==> config.mk <==
export PLATFORM = ihp-sg13g2
export DESIGN_NAME = mag_comp_seq
export DESIGN_NICKNAME = d
export VERILOG_FILES = /design/src/rtl/mag_comp_pkg.sv /design/src/rtl/mag_comp_seq_comp_digit.sv /design/src/rtl/mag_comp_seq.sv
export SDC_FILE = /design/constraint.sdc
export NUM_CORES = 1
export LEC_CHECK = 0
export BUFFER_PORTS_ARGS = -buffer_cell sg13g2_buf_2
export CORE_MARGIN = 25
export CORE_UTILIZATION = 40
export DETAILED_ROUTE_END_ITERATION = 8
export SLEW_MARGIN = 25
export SYNTH_ARGS = -nofsm -noshare
export SYNTH_HDL_FRONTEND = slang
export SYNTH_SLANG_ARGS = --single-unit
==> constraint.sdc <==
create_clock -name clk -period 1.2 [get_ports clk]
set_clock_uncertainty 0.05 [all_clocks]
set_input_delay 0.18 -clock clk [delete_from_list [all_inputs] [get_ports clk]]
set_output_delay 0.18 -clock clk [all_outputs]
set_load 0.005 [all_outputs]
==> src/rtl/mag_comp_pkg.sv <==
// -----------------------------------------------------------------------------
// mag_comp_pkg
//   Shared types for the sequential magnitude comparator.
//   - state_t : FSM state encoding (IDLE, CMP, DONE)
//   - res_t   : per-slice compare outcome (GT, EQ, LT)
//   - classify: folds the slice comparator outputs into a res_t
// -----------------------------------------------------------------------------
package mag_comp_pkg;

  typedef enum logic [1:0] {
    IDLE = 2'd0,
    CMP  = 2'd1,
    DONE = 2'd2
  } state_t;

  typedef enum logic [1:0] {
    GT = 2'd0,
    EQ = 2'd1,
    LT = 2'd2
  } res_t;

  function automatic res_t classify(input logic gt, input logic eq);
    if (gt)      return GT;
    else if (eq) return EQ;
    else         return LT;
  endfunction

endpackage

==> src/rtl/mag_comp_seq_comp_digit.sv <==
// -----------------------------------------------------------------------------
// comp_digit
//   Combinational DIGIT-bit unsigned magnitude compare.
//   Ports:
//     a, b : DIGIT-bit operand slices
//     gt   : a > b
//     eq   : a == b
//     lt   : a < b
// -----------------------------------------------------------------------------
module comp_digit #(
  parameter int DIGIT = 4
) (
  input  logic [DIGIT-1:0] a,
  input  logic [DIGIT-1:0] b,
  output logic             gt,
  output logic             eq,
  output logic             lt
);

  assign gt = (a >  b);
  assign eq = (a == b);
  assign lt = (a <  b);

endmodule

==> src/rtl/mag_comp_seq.sv <==
// -----------------------------------------------------------------------------
// mag_comp_seq
//   Multi-cycle WIDTH-bit magnitude comparator. Compares one DIGIT-bit slice
//   per cycle, most significant slice first, and stops on the first slice
//   that differs. Supports unsigned and two's-complement ordering.
//
//   Parameters:
//     WIDTH : operand width; must be a multiple of DIGIT and >= DIGIT
//     DIGIT : bits compared per cycle (NDIG = WIDTH/DIGIT slices)
//
//   Ports:
//     clk, rst_n  : clock (rising edge), asynchronous active-low reset
//     start       : request a compare (only sampled in IDLE)
//     signed_mode : 1 = two's-complement ordering, 0 = unsigned
//     a, b        : operands, captured when start is accepted
//     busy        : high while a compare is in flight (CMP and DONE)
//     done        : one-cycle pulse, flags/digits valid from this cycle
//     a_greater, a_equal, a_lesser : one-hot result, held until next start
//     digits      : number of slices examined for the last result
//
//   Handshake: start is a request that is accepted on any rising edge where
//   the FSM is IDLE; it is ignored (not queued) while busy. Acceptance
//   captures a, b and signed_mode, so later input changes have no effect.
//   Completion is signalled by a single-cycle done pulse; the result stays
//   on the flag/digits outputs until the next acceptance clears them.
// -----------------------------------------------------------------------------
module mag_comp_seq
  import mag_comp_pkg::*;
#(
  parameter int WIDTH = 16,
  parameter int DIGIT = 4
) (
  input  logic                                 clk,
  input  logic                                 rst_n,
  input  logic                                 start,
  input  logic                                 signed_mode,
  input  logic [WIDTH-1:0]                     a,
  input  logic [WIDTH-1:0]                     b,
  output logic                                 busy,
  output logic                                 done,
  output logic                                 a_greater,
  output logic                                 a_equal,
  output logic                                 a_lesser,
  output logic [$clog2(WIDTH/DIGIT):0]         digits
);

  localparam int NDIG = WIDTH / DIGIT;
  // Slice index needs at least one bit even for a single-slice compare.
  localparam int IW   = (NDIG > 1) ? $clog2(NDIG) : 1;

  localparam logic [IW-1:0]    IDX_TOP  = IW'(NDIG - 1);
  localparam logic [WIDTH-1:0] MSB_MASK = WIDTH'(1) << (WIDTH - 1);

  // FSM state; kept as a named enum so checkers can bind to it directly.
  state_t            state;
  logic [IW-1:0]     idx;
  logic [WIDTH-1:0]  a_q;
  logic [WIDTH-1:0]  b_q;

  logic [DIGIT-1:0]  a_sl;
  logic [DIGIT-1:0]  b_sl;
  logic              sl_gt;
  logic              sl_eq;
  logic              sl_lt;
  res_t              sl_res;
  logic [WIDTH-1:0]  flip;

  // Inverting the sign bit of both operands maps two's-complement order onto
  // unsigned order, so the slice datapath stays purely unsigned.
  assign flip = signed_mode ? MSB_MASK : '0;

  assign a_sl = a_q[int'(idx) * DIGIT +: DIGIT];
  assign b_sl = b_q[int'(idx) * DIGIT +: DIGIT];

  comp_digit #(
    .DIGIT (DIGIT)
  ) u_comp_digit (
    .a  (a_sl),
    .b  (b_sl),
    .gt (sl_gt),
    .eq (sl_eq),
    .lt (sl_lt)
  );

  assign sl_res = classify(sl_gt, sl_eq);

  always_ff @(posedge clk or negedge rst_n) begin
    if (!rst_n) begin
      state     <= IDLE;
      idx       <= '0;
      a_q       <= '0;
      b_q       <= '0;
      busy      <= 1'b0;
      done      <= 1'b0;
      a_greater <= 1'b0;
      a_equal   <= 1'b0;
      a_lesser  <= 1'b0;
      digits    <= '0;
    end else begin
      case (state)
        IDLE: begin
          done <= 1'b0;
          if (start) begin
            a_q       <= a ^ flip;
            b_q       <= b ^ flip;
            idx       <= IDX_TOP;
            a_greater <= 1'b0;
            a_equal   <= 1'b0;
            a_lesser  <= 1'b0;
            digits    <= '0;
            busy      <= 1'b1;
            state     <= CMP;
          end
        end

        CMP: begin
          digits <= digits + 1'b1;
          case (sl_res)
            GT: begin
              a_greater <= 1'b1;
              done      <= 1'b1;
              state     <= DONE;
            end
            LT: begin
              a_lesser <= 1'b1;
              done     <= 1'b1;
              state    <= DONE;
            end
            default: begin
              // Equal slice: decide only once the last slice matches.
              if (idx == '0) begin
                a_equal <= 1'b1;
                done    <= 1'b1;
                state   <= DONE;
              end else begin
                idx <= idx - 1'b1;
              end
            end
          endcase
        end

        DONE: begin
          done  <= 1'b0;
          busy  <= 1'b0;
          state <= IDLE;
        end

        default: begin
          done  <= 1'b0;
          busy  <= 1'b0;
          state <= IDLE;
        end
      endcase
    end
  end

endmodule

# Word level (Yosys, flattened, before mapping)
# Index checks and enable logic that the tools add are counted.
[word_totals] wordCells=66 ff_bits=44 in_bits=36
[classes] n_bitwise=3 n_shift=2 reduce_logical=13 add_sub_neg=2 n_lt_le_gt_ge=1 muxes=25 n_eq_ne=10
[op_table] operator="$shiftx 16x5->4" count=2
[op_table] operator="$xor 16x16->16" count=2
[op_table] operator="$mux 16" count=1
[op_table] operator="$mux 2" count=8
[op_table] operator="$ne 2x2->1 const B" count=6
[op_table] operator="$mux 1" count=8
[op_table] operator="$pmux 1 s2" count=4
[op_table] operator="$pmux 2 s2" count=2
[op_table] operator="$reduce_and 2->1" count=4
[op_table] operator="$reduce_and 4->1" count=2
[op_table] operator="$logic_not 2->1" count=3
[op_table] operator="$pmux 3 s2" count=1
[op_table] operator="$reduce_and 3->1" count=2
[op_table] operator="$eq 4x4->1" count=1
[op_table] operator="$gt 4x4->1" count=1
[op_table] operator="$add 3x1->3 const B" count=1
[op_table] operator="$mux 3" count=1
[op_table] operator="$ne 3x3->1 const B" count=1
[op_table] operator="$eq 2x1->1 const B" count=1
[op_table] operator="$eq 2x2->1 const B" count=1
[op_table] operator="$reduce_bool 2->1" count=1
[op_table] operator="$reduce_or 2->1" count=1
[op_table] operator="$sub 2x1->2 const B" count=1
[op_table] operator="$not 1->1" count=1

# Longest topological paths before layout
# Gate-level depths: netlist of the first run.
[logic_depth] word_depth=8 mapped_depth=7 depth_no_buf=5

# By module
# From an unflattened synthesis of the first run, not the netlist that was laid out.
[hier_totals] hier_cells=153 area_unflattened_um2=3895.5
[modules_own_cells] module="mag_comp_seq" seq_area_each_um2=2155.5 cells_each=132 instances=1 area_per_inst_um2=3686.8
[modules_own_cells] module="comp_digit" seq_area_each_um2=0.0 cells_each=21 instances=1 area_per_inst_um2=208.7

# Worst setup path after synthesis of the first run
# Ideal clock, no wire load.
[synth_path] path_kind="register to register" start="register idx[0]" end="register idx[0]" path_stages_with_launch=8 period_less_slack_ns=1.290 required_ns=1.031 setup_slack_ns=-0.090 arrival_ns=1.121 cell_sequence="dfrbpq_1 -> buf_16 -> buf_16 -> mux4_1 -> xnor2_1 -> nand4_1 -> or4_1 -> nand3_1"
[synth_via] elab_chain_cells=8 word_cells_on_any_way=17 cone_classes="1 x add/sub; 1 x order compare; 4 x eq/ne; 2 x shift; 5 x mux; 4 x reduce/logical"
[synth_lines] element="start, declared" line_no="mag_comp_seq.sv:56" source="logic [IW-1:0] idx;"
[synth_lines] element="start signal, assigned" line_no="mag_comp_seq.sv:136" source="idx <= idx - 1'b1;"
[synth_lines] element="parallel branches: the longest is 8 deep, another holds $gt 4x4->1"
# Several ways; the timed one is not identified. The select of a mux whose other input is x is not followed.
# A chain may end at the register's enable or synchronous reset.

# Worst setup path in the final report of the first run
[layout_path] start="register idx[0]" end="register idx[1]"
# Same word-level chain as after synthesis.

==> reports/qor.yml, run 1 <==
critPathTopFamily: "buffers and inverters"
number_of_placed_i_o_pins: 44
criticalPathCategory: "flip-flop to flip-flop"
grt-busiest-layer: "Metal2"
drt_pass1_iterations: 4
netlist_instances: 154
post_drt_via_cell_ratio: 5.795
cellPowerDensity_nw_per_um2: 1202
yosysWarningCount: 1
maxSlewHeadroom: 0.9088
grt_use_metal4: 0
synth.distinct_cells: 25
antenna_cells_inserted: 0
timing.final.crit_period_ps: 1266
grt_first_pass_wirelength_um: 9619
hp-class: "input pin to flip-flop"
worst_slew_pin_slew_ps: 228.6
worst_setup_hold_path_clk_slew_ps: 40
rsz0062_at_grt: "yes"
groute.layer.metal2.usage: 0.09800
pre_cts_ws_ps: -33.70
clock_tree_from_tritoncts: "built"
die_width_um: 146.7
port_buffers: 43
nFillCells: 520
slowest_stage_delay_on_critical_path_ps: 240
postRouteAntennaNets: 0
ys_ff_latch: 44
die_area_um2: 21530
mostFrequentLayoutCells: "buf_2, dfrbpq_1, mux2_1, buf_1, inv_1"
die_height_um: 146.7
period_share: 1.055
cts_num_sinks: 44
worstSetupStartpointType: "flip-flop"
timing.fmax_ghz: 0.7900
syn-num-nets: 190
crit_path_cell_trace: "buf_8 -> mux4_1 -> xnor2_1 -> nand4_1 -> buf_2 -> buf_1 -> nor3_2 -> a21oi_1"
critPathCaptureType: "flip-flop"
slew_viol_final: 0
number_of_remaining_drc_errors: 0
timing_hold_violations_final: 0
maximum_fanout_along_the_worst_path: 6
grt_pass1_vias: 1492
worst_ep_required_time_ps: 1260
hold_slack_ps: 85.80
ctsRootBufferMaster: "buf_4"
layout.cells.most_common: "buf_2"
synthTopCellsByArea: "dfrbpq_1, mux2_1, mux4_1"
max_ir_drop_vdd_v: 0.01524
cp.buffers_inverters: 3
finalWirelength_um: 6268
grtUsageTotal: 0.04181
worstPathArrival_ps: 1330
max_cap_viol_count: 0
p_leak_nw: 311.7
route.vias.total: 1356
yosysTopAreaCell: "dfrbpq_1"
timing.final.setup_violations: 7
cts-htree-levels: 3
detail_route.wl_per_cell_um: 26.79
start_util: 0.4126
syn_area_um2: 3743
ctsLongestPathBuffers: 2
fin_ws_ps: -65.81
yosysTopAreaCellShare: 0.5759
fanout_violations: 0
syn_area_per_cell_um2: 24.31
violations: "setup timing"
clock_latency_late_sink_ps: 230
synth-seq-area-share: 0.5759
fraction_of_layout_instances_using_a_drive_strength_above_1: 0.3077
drt-initial-drc-count: 90
finalWeightedCongestion: 0.5086
grt_antenna_before_repair: 0
fp-row-count: 25
gr-total-overflow: 0
outcome: "complete, but fails checks"
final_nets: 268
nWellTaps: 0
synthToLayoutAreaGrowth_pct: 20.79
grtUsagemetal3: 0.07198
grt_max_degree: 9
crit_path_top_delay_cell: "mux4_1"
fp.coreArea_um2: 9072
post-dp-hpwl_um: 4878
cts_inserted_buffers: 9
==> per-stage QoR <==
stage	power (mW)	TNS, ps	utilization	area, um^2	std cells
after floorplan	4.292	-209.2	-	3745	154
after detailed placement	4.792	-103.4	0.4766	4324	218
after global placement	4.793	-60.70	0.4766	4324	218
after global routing	5.734	-848.5	0.4984	4521	234
after CTS	5.433	-179.4	0.4952	4492	232
final	5.437	-240.8	0.4984	4521	234
==> cell usage after synthesis, drive strengths merged <==
cell / count
nand2b: 4
nand3: 2
nor2b: 4
buf: 7
nor2: 8
mux2: 31
xnor2: 6
nand4: 2
or4: 1
mux4: 8
a221oi: 1
a21o: 2
and2: 1
o21ai: 5
nand2: 8
dfrbpq: 44
or2: 2
a22oi: 4
nor3: 2
inv: 7
a21oi: 5
==> final cells by class <==
type                            instances  area (um^2)  area share
Sequential cell                        44         2157      0.4771
Multi-Input combinational cell         96         1442      0.3190
Timing Repair Buffer                   74        731.2      0.1617
Clock buffer                            9        130.6     0.02889
Inverter                                7        38.10    0.008427
Clock inverter                          4        21.77    0.004815
==> registers in the layout, indices dropped and copies added, names as in the netlist <==
signal     cells
a_q           16
busy           1
a_lesser       1
digits         3
done           1
b_q           16
a_greater      1
state          2
idx            2
a_equal        1
==> layer usage <==
metal   routed length (um)  up-vias
Metal1                   -      751
Metal2                3117      601
Metal3                3143        4
Metal5                   0        -
Metal4                   7        0
==> cell families after synthesis <==
logic type      synth area share
compound gates           0.04650
xor+xnor                 0.02327
buf+inv                  0.04460
flops                     0.5759
mux                       0.2322
simple gates             0.07756
==> report_power, final <==
| group | switching (mW) | internal, mW |
|---|---|---|
| registers | 0.261 | 2.89 |
| clock network | 0.315 | 0.285 |
| logic | 0.633 | 1.05 |
==> worst paths after layout <==
check | endpoint | slack [ps] | startpoint | cells after the start
max in group asynchronous | b_q[8] | 650 | rst_n | 3
worst min register to register | a_equal | 240 | a_equal | 2
worst min-delay path | a_q[6] | 90 | a[6] | 2
min in group asynchronous | a_q[2] | 140 | rst_n | 1
worst max-delay path | idx[1] | -70 | idx[0] | 8
worst max register to register | idx[1] | -70 | idx[0] | 8
==> repair_timing <==
item                                    4_1_cts  5_1_grt
endpoints found under the setup margin        8        8
hold buffers                                  0        0
cloned                                        0        0
gates resized for setup                       2        3
pin swaps                                     3        1
setup buffers                                 1        2
hold endpoints to repair                      0        0
Power figures use the tool's default switching activity.
==> inputs of run 2 (changes only) <==
Settings changed: PLACE_DENSITY set to 0.62, TNS_END_PERCENT set to 100.
==> run 2 against run 1 <==
  * The flow still finishes with violations (setup timing)
  * Register-to-register slack got worse by 60 ps
  * First-iteration DRC count decreased by 54%
  * Die area unchanged
  * Largest cell class unchanged
  * Total power about the same
  * Sequential power about the same
  * Critical path type unchanged
  * Setup slack got worse by 62 ps
  * Count of clock-buffer cells in the layout unchanged
  * Via count increased by 2.7%
  * Cell area decreased by 0.60%
  * Clock power decreased by 2%
  * Highest routed layer unchanged
  * Maximum frequency decreased by 4.7%
  * Routed wire length increased by 7.9%
==> reports/qor.yml, run 2 (synthesized netlist as in run 1, its figures left out) <==
slowest_stage_delay_on_critical_path_ps: 240  # about the same
cts_inserted_buffers: 9  # unchanged
fanout_violations: 0  # unchanged
fraction_of_layout_instances_using_a_drive_strength_above_1: 0.2766  # was 0.3077
finalPower_mw: 5.432  # was 5.437 mW
worstPathArrival_ps: 1390  # was 1330 ps
die_height_um: 146.7  # unchanged
crit_path_top_delay_cell: "dfrbpq_2"  # was mux4_1
maximum_fanout_along_the_worst_path: 4  # was 6
grt_first_pass_wirelength_um: 10440  # was 9619 um
largest_registers: "a_q: 16 flops, b_q: 16 flops, digits: 3 flops"  # unchanged
clock_tree_from_tritoncts: "built"  # unchanged
detail_route.wl_per_cell_um: 28.78  # was 26.79 um
worst_ep_required_time_ps: 1260  # about the same
postRouteAntennaNets: 0  # unchanged
grtUsageTotal: 0.04482  # was 0.04181
fp-row-count: 25  # unchanged
antenna_cells_inserted: 0  # unchanged
critPathCaptureType: "flip-flop"  # unchanged
timing.fmax_ghz: 0.7529  # was 0.7900 GHz
maxSlewHeadroom: 0.9068  # was 0.9088
cts_num_sinks: 44  # unchanged
grt_max_degree: 9  # unchanged
clock_latency_late_sink_ps: 230  # about the same
post_drt_via_cell_ratio: 5.923  # was 5.795
max_ir_drop_vdd_v: 0.007720  # was 0.01524 V
mostFrequentLayoutCells: "buf_2, dfrbpq_1, mux2_1, buf_1, inv_1"  # unchanged
timing.final.setup_violations: 8  # was 7
crit_path_cell_trace: "buf_2 -> mux4_1 -> xnor2_1 -> nand4_1 -> buf_2 -> buf_2 -> nor3_2 -> a21oi_1"  # was buf_8 -> mux4_1 -> xnor2_1 -> nand4_1 -> buf_2 -> buf_1 -> nor3_2 -> a21oi_1
drt-initial-drc-count: 41  # was 90
cp_common_cell: "buf_2"
period_share: 1.107  # was 1.055
drt_pass1_iterations: 4  # unchanged
post-route-util: 0.4954  # was 0.4984
timing.final.crit_period_ps: 1328  # was 1266 ps
worstSetupStartpointType: "flip-flop"  # unchanged
ctsRootBufferMaster: "buf_4"  # unchanged
max_cap_viol_count: 0  # unchanged
fin_ws_ps: -128.1  # was -65.81 ps
finalWirelength_um: 6764  # was 6268 um
slew_viol_final: 0  # unchanged
nFillCells: 503  # was 520
p_leak_nw: 316.5  # was 311.7 nW
cellPowerDensity_nw_per_um2: 1209  # was 1202 nW/um^2
nWellTaps: 0  # unchanged
synthToLayoutAreaGrowth_pct: 20.07  # was 20.79%
outcome: "complete, but fails checks"  # unchanged
number_of_remaining_drc_errors: 0  # unchanged
post-dp-hpwl_um: 5355  # was 4878 um
final_nets: 269  # was 268
violations: "setup timing"  # unchanged
die_width_um: 146.7  # unchanged
hp-class: "input pin to flip-flop"  # unchanged
port_buffers: 43  # unchanged
die_area_um2: 21530  # unchanged
finalWeightedCongestion: 0.5018  # was 0.5086
route.vias.total: 1392  # was 1356
timing_hold_violations_final: 0  # unchanged
number_of_placed_i_o_pins: 44  # unchanged
worst_setup_hold_path_clk_slew_ps: 40  # about the same
rsz0062_at_grt: "yes"  # unchanged
setup_total_negative_slack_ps: -751.6  # was -240.8 ps
gr-total-overflow: 0  # unchanged
criticalPathCategory: "flip-flop to flip-flop"  # unchanged
layout.cells.most_common: "buf_2"  # unchanged
ctsLongestPathBuffers: 2  # unchanged
grt_antenna_before_repair: 0  # unchanged
start_util: 0.4126  # unchanged
grt_pass1_vias: 1533  # was 1492
fp.coreArea_um2: 9072  # unchanged
worst_slew_pin_slew_ps: 233.6  # was 228.6 ps
cts-htree-levels: 3  # unchanged
[run 2: cell types whose count changed in the layout (fill, tap and decap cells not counted), sizes merged]
cell,previous run,this run
buf,83,84
[run 2: path summary, 6_finish.rpt]
kind | start | end | slack, ps | cells past startpoint
setup / recovery | idx[0] | idx[1] | -130 | 8
hold / removal | a[3] | a_q[3] | 80 | 2
setup reg to reg | idx[0] | idx[1] | -130 | 8
hold reg to reg | a_equal | a_equal | 240 | 2
max in group asynchronous | rst_n | digits[2] | 660 | 2
min in group asynchronous | rst_n | a_q[8] | 140 | 1
[run 2: final cells by class]
type / count / area [um^2] / area share
Clock buffer: 9 / 130.6 / 0.02907
Timing Repair Buffer: 75 / 718.5 / 0.1599
Inverter: 7 / 38.10 / 0.008478
Clock inverter: 4 / 21.77 / 0.004845
Multi-Input combinational cell: 96 / 1428 / 0.3177
Sequential cell: 44 / 2157 / 0.4800
[run 2: report_power, final]
part / total [mW] / switching, mW / internal [mW]
Combinational: 1.68 / 0.645 / 1.03
Clock: 0.589 / 0.304 / 0.285
Sequential: 3.16 / 0.273 / 2.89
[run 2: layer usage]
layer   global-route usage  vias up  wire, um
Metal3             0.07051       11      2898
Metal5                   0        -         0
Metal2              0.1138      628      3782
Metal1                   -      753         -
Metal4                   0        0        83
[run 2: per-stage QoR]
stage	cells	hold slack, ps	setup slack [ps]	cell area [um^2]
floorplan	154	220.2	-66.16	3745
global route	235	57.07	-176.6	4494
CTS	234	71.20	-96.95	4478
detailed placement	217	227.9	-115.3	4295
finish	235	84.32	-128.1	4494
global placement	217	223.9	-67.44	4295
[run 2: repair_timing]
action                                  in CTS  in global routing
endpoints found under the setup margin       8                  8
setup buffers                                4                  1
gates resized for setup                      1                  2
hold buffers                                 0                  0
pin swaps                                    3                  3
[run 2: critical path, delay by kind of cell (launching register included)]
family | cells | cell delay [ps]
buffers and inverters | 3 | 320
XOR/XNOR | 1 | 90
AND/OR/NAND/NOR | 2 | 230
flip-flops | 1 | 240
multiplexers | 1 | 240
AO/OA/AOI/OAI | 1 | 50
==> inputs of run 3 (changes only) <==
Settings changed: CORE_ASPECT_RATIO set to 0.7.
==> run 3 against run 2 <==
  * The flow still finishes with violations (setup timing)
  * Register-to-register slack better by 60 ps
  * Flip-flop and latch count stayed put
  * Largest power group unchanged
  * Total power up 1.2%
  * Non-clock buffer count up 2
  * Utilization rose by 0.29 points
  * Critical path type unchanged
  * Sequential share of layout area shrank 0.46 points
  * Count of clock-buffer cells in the layout increased by 3
  * First-iteration DRC count is 71% higher
  * Critical path depth decreased by 1
  * Combinational power is essentially flat
  * Via count up 1.3%
  * Cell count is 2.1% higher
==> reports/qor.yml, run 3 (synthesized netlist as in run 1, its figures left out) <==
port_buffers: 43  # unchanged
die_width_um: 165.6  # was 146.7 um
worstReg2RegEnd: "idx[0]"  # was idx[1]
hp-class: "input pin to flip-flop"  # unchanged
slew_viol_final: 0  # unchanged
regToRegStartpoint: "idx[0]"  # unchanged
grt_max_degree: 9  # unchanged
drt_metal2_wl_um: 3755  # was 3782 um
drt-initial-drc-count: 70  # was 41
clock_latency_late_sink_ps: 240  # was 230 ps
mostFrequentLayoutCells: "buf_2, dfrbpq_1, mux2_1, buf_1, inv_1"  # unchanged
antenna_cells_inserted: 0  # unchanged
ctsLongestPathBuffers: 2  # unchanged
layout.cells.most_common: "buf_2"  # unchanged
postRouteAntennaNets: 0  # unchanged
drt_pass1_iterations: 4  # unchanged
worst_hold_path.endpoint: "a_q[9]"  # was a_q[3]
finalPower_mw: 5.498  # was 5.432 mW
cts_num_sinks: 44  # unchanged
p_leak_nw: 314.0  # was 316.5 nW
die_height_um: 130.9  # was 146.7 um
rsz0062_at_grt: "yes"  # unchanged
detail_route.wl_per_cell_um: 28.62  # was 28.78 um
timing.reg2reg.worst_path_depth: 7  # was 8
hold_depth: 2  # unchanged
post-route-util: 0.4983  # was 0.4954
fin_ws_ps: -68.93  # was -128.1 ps
worst-r2r-setup-slack_ps: -70  # was -130 ps
placedInstanceArea_um2: 4322  # was 4295 um^2
fanout_violations: 0  # unchanged
hp_start: "a[9]"  # was a[3]
largest_registers: "a_q: 16 flops, b_q: 16 flops, digits: 3 flops"  # unchanged
cellPowerDensity_nw_per_um2: 1212  # was 1209 nW/um^2
worst_ep_required_time_ps: 1270  # was 1260 ps
grt_pass1_vias: 1535  # was 1533
clock_tree_from_tritoncts: "built"  # unchanged
worstPathArrival_ps: 1340  # was 1390 ps
timing_hold_violations_final: 0  # unchanged
timing.fmax_ghz: 0.7881  # was 0.7529 GHz
timing.final.crit_period_ps: 1269  # was 1328 ps
finish.cell_count_without_fillers: 240  # was 235
fp.coreArea_um2: 9106  # was 9072 um^2
nFillCells: 518  # was 503
worstSetupStartpointType: "flip-flop"  # unchanged
worst_setup_hold_path_clk_slew_ps: 50  # was 40 ps
crit_path_top_delay_cell: "mux4_1"  # was dfrbpq_2
timing.final.setup_violations: 8  # unchanged
gr-total-overflow: 0  # unchanged
number_of_placed_i_o_pins: 44  # unchanged
fp-row-count: 21  # was 25
cts_inserted_buffers: 9  # unchanged
synthToLayoutAreaGrowth_pct: 21.23  # was 20.07%
dp_cell_count: 221  # was 217
nWellTaps: 0  # unchanged
slowest_stage_delay_on_critical_path_ps: 240  # about the same
design_area_um2: 4538  # was 4494 um^2
finalWeightedCongestion: 0.4815  # was 0.5018
worst_slew_pin_slew_ps: 219.4  # was 233.6 ps
fraction_of_layout_instances_using_a_drive_strength_above_1: 0.2917  # was 0.2766
finalWirelength_um: 6868  # was 6764 um
post_drt_via_cell_ratio: 5.875  # was 5.923
ff_latch_area_um2: 2157  # unchanged
start_util: 0.4110  # was 0.4126
max_ir_drop_vdd_v: 0.01075  # was 0.007720 V
dr_wl_metal4_um: 52  # was 83 um
critPathCaptureType: "flip-flop"  # unchanged
maxSlewHeadroom: 0.9125  # was 0.9068
crit_path_cell_trace: "buf_8 -> mux4_1 -> xnor2_1 -> nand4_1 -> buf_2 -> or4_1 -> nand3_1"  # was buf_2 -> mux4_1 -> xnor2_1 -> nand4_1 -> buf_2 -> buf_2 -> nor3_2 -> a21oi_1
die_area_um2: 21690  # was 21530 um^2
grt_first_pass_wirelength_um: 10570  # was 10440 um
metal3RoutedLength_um: 3060  # was 2898 um
maximum_fanout_along_the_worst_path: 5  # was 4
cts-htree-levels: 3  # unchanged
outcome: "complete, but fails checks"  # unchanged
multi_input_combinational_cell_area_um2: 1430  # was 1428 um^2
post-dp-hpwl_um: 5506  # was 5355 um
period_share: 1.057  # was 1.107
violations: "setup timing"  # unchanged
number_of_remaining_drc_errors: 0  # unchanged
grtUsageTotal: 0.04396  # was 0.04482
pre_cts_ws_ps: -106.2  # was -115.3 ps
final_nets: 271  # was 269
max_cap_viol_count: 0  # unchanged
ctsRootBufferMaster: "buf_4"  # unchanged
grt_antenna_before_repair: 0  # unchanged
route.vias.total: 1410  # was 1392
criticalPathCategory: "flip-flop to flip-flop"  # unchanged
## run 3: report_power, final
group	internal, mW	switching [mW]
combinational	1.04	0.664
clock	0.313	0.327
sequential	2.89	0.264
## run 3: critical path: cells and delay by family, from the launching register on
kind                      cells  cell delay, ps
and+or+nand+nor               3             320
DFF                           1             210
xor gates and xnor gates      1             100
buffers and inverters         2             210
muxes                         1             240
## run 3: cell type report
cell class | instances | share of cell area
clock buffer | 12 | 0.03359
clock inverter | 4 | 0.004798
inverter | 7 | 0.008397
multi-input combinational | 96 | 0.3151
sequential | 44 | 0.4754
timing repair buffer | 77 | 0.1627
## run 3: how the worst max path moves through the flow
stage,cells past startpoint,startpoint,to
3_5_place_dp,7,idx[0],state[0]
3_3_place_gp,7,idx[0],idx[0]
4_1_cts,7,idx[0],idx[0]
6_report,7,idx[0],idx[0]
2_1_floorplan,7,idx[0],idx[0]
5_1_grt,8,idx[0],done
## run 3: through the flow
step | setup TNS, ps | hold slack (ps)
floorplan | -209.2 | 220.2
global placement | -135.1 | 228.3
detailed placement | -571.5 | 233.0
CTS | -475.4 | 70.43
global route | -1250 | 52.84
finish | -389.3 | 80.15
## run 3: what timing repair did
action | in CTS | in global routing
setup buffers | 3 | 1
hold buffers | 0 | 0
pin swaps | 6 | 3
resized for setup | 3 | 1
setup endpoints to repair | 8 | 8
## run 3: layer usage
metal | vias to the layer above | global-route usage | part of all wire
Metal2 | 631 | 0.1087 | 0.55
Metal5 | - | 0 | 0
Metal1 | 768 | - | -
Metal3 | 11 | 0.07144 | 0.45
Metal4 | 0 | 0 | 0.0076
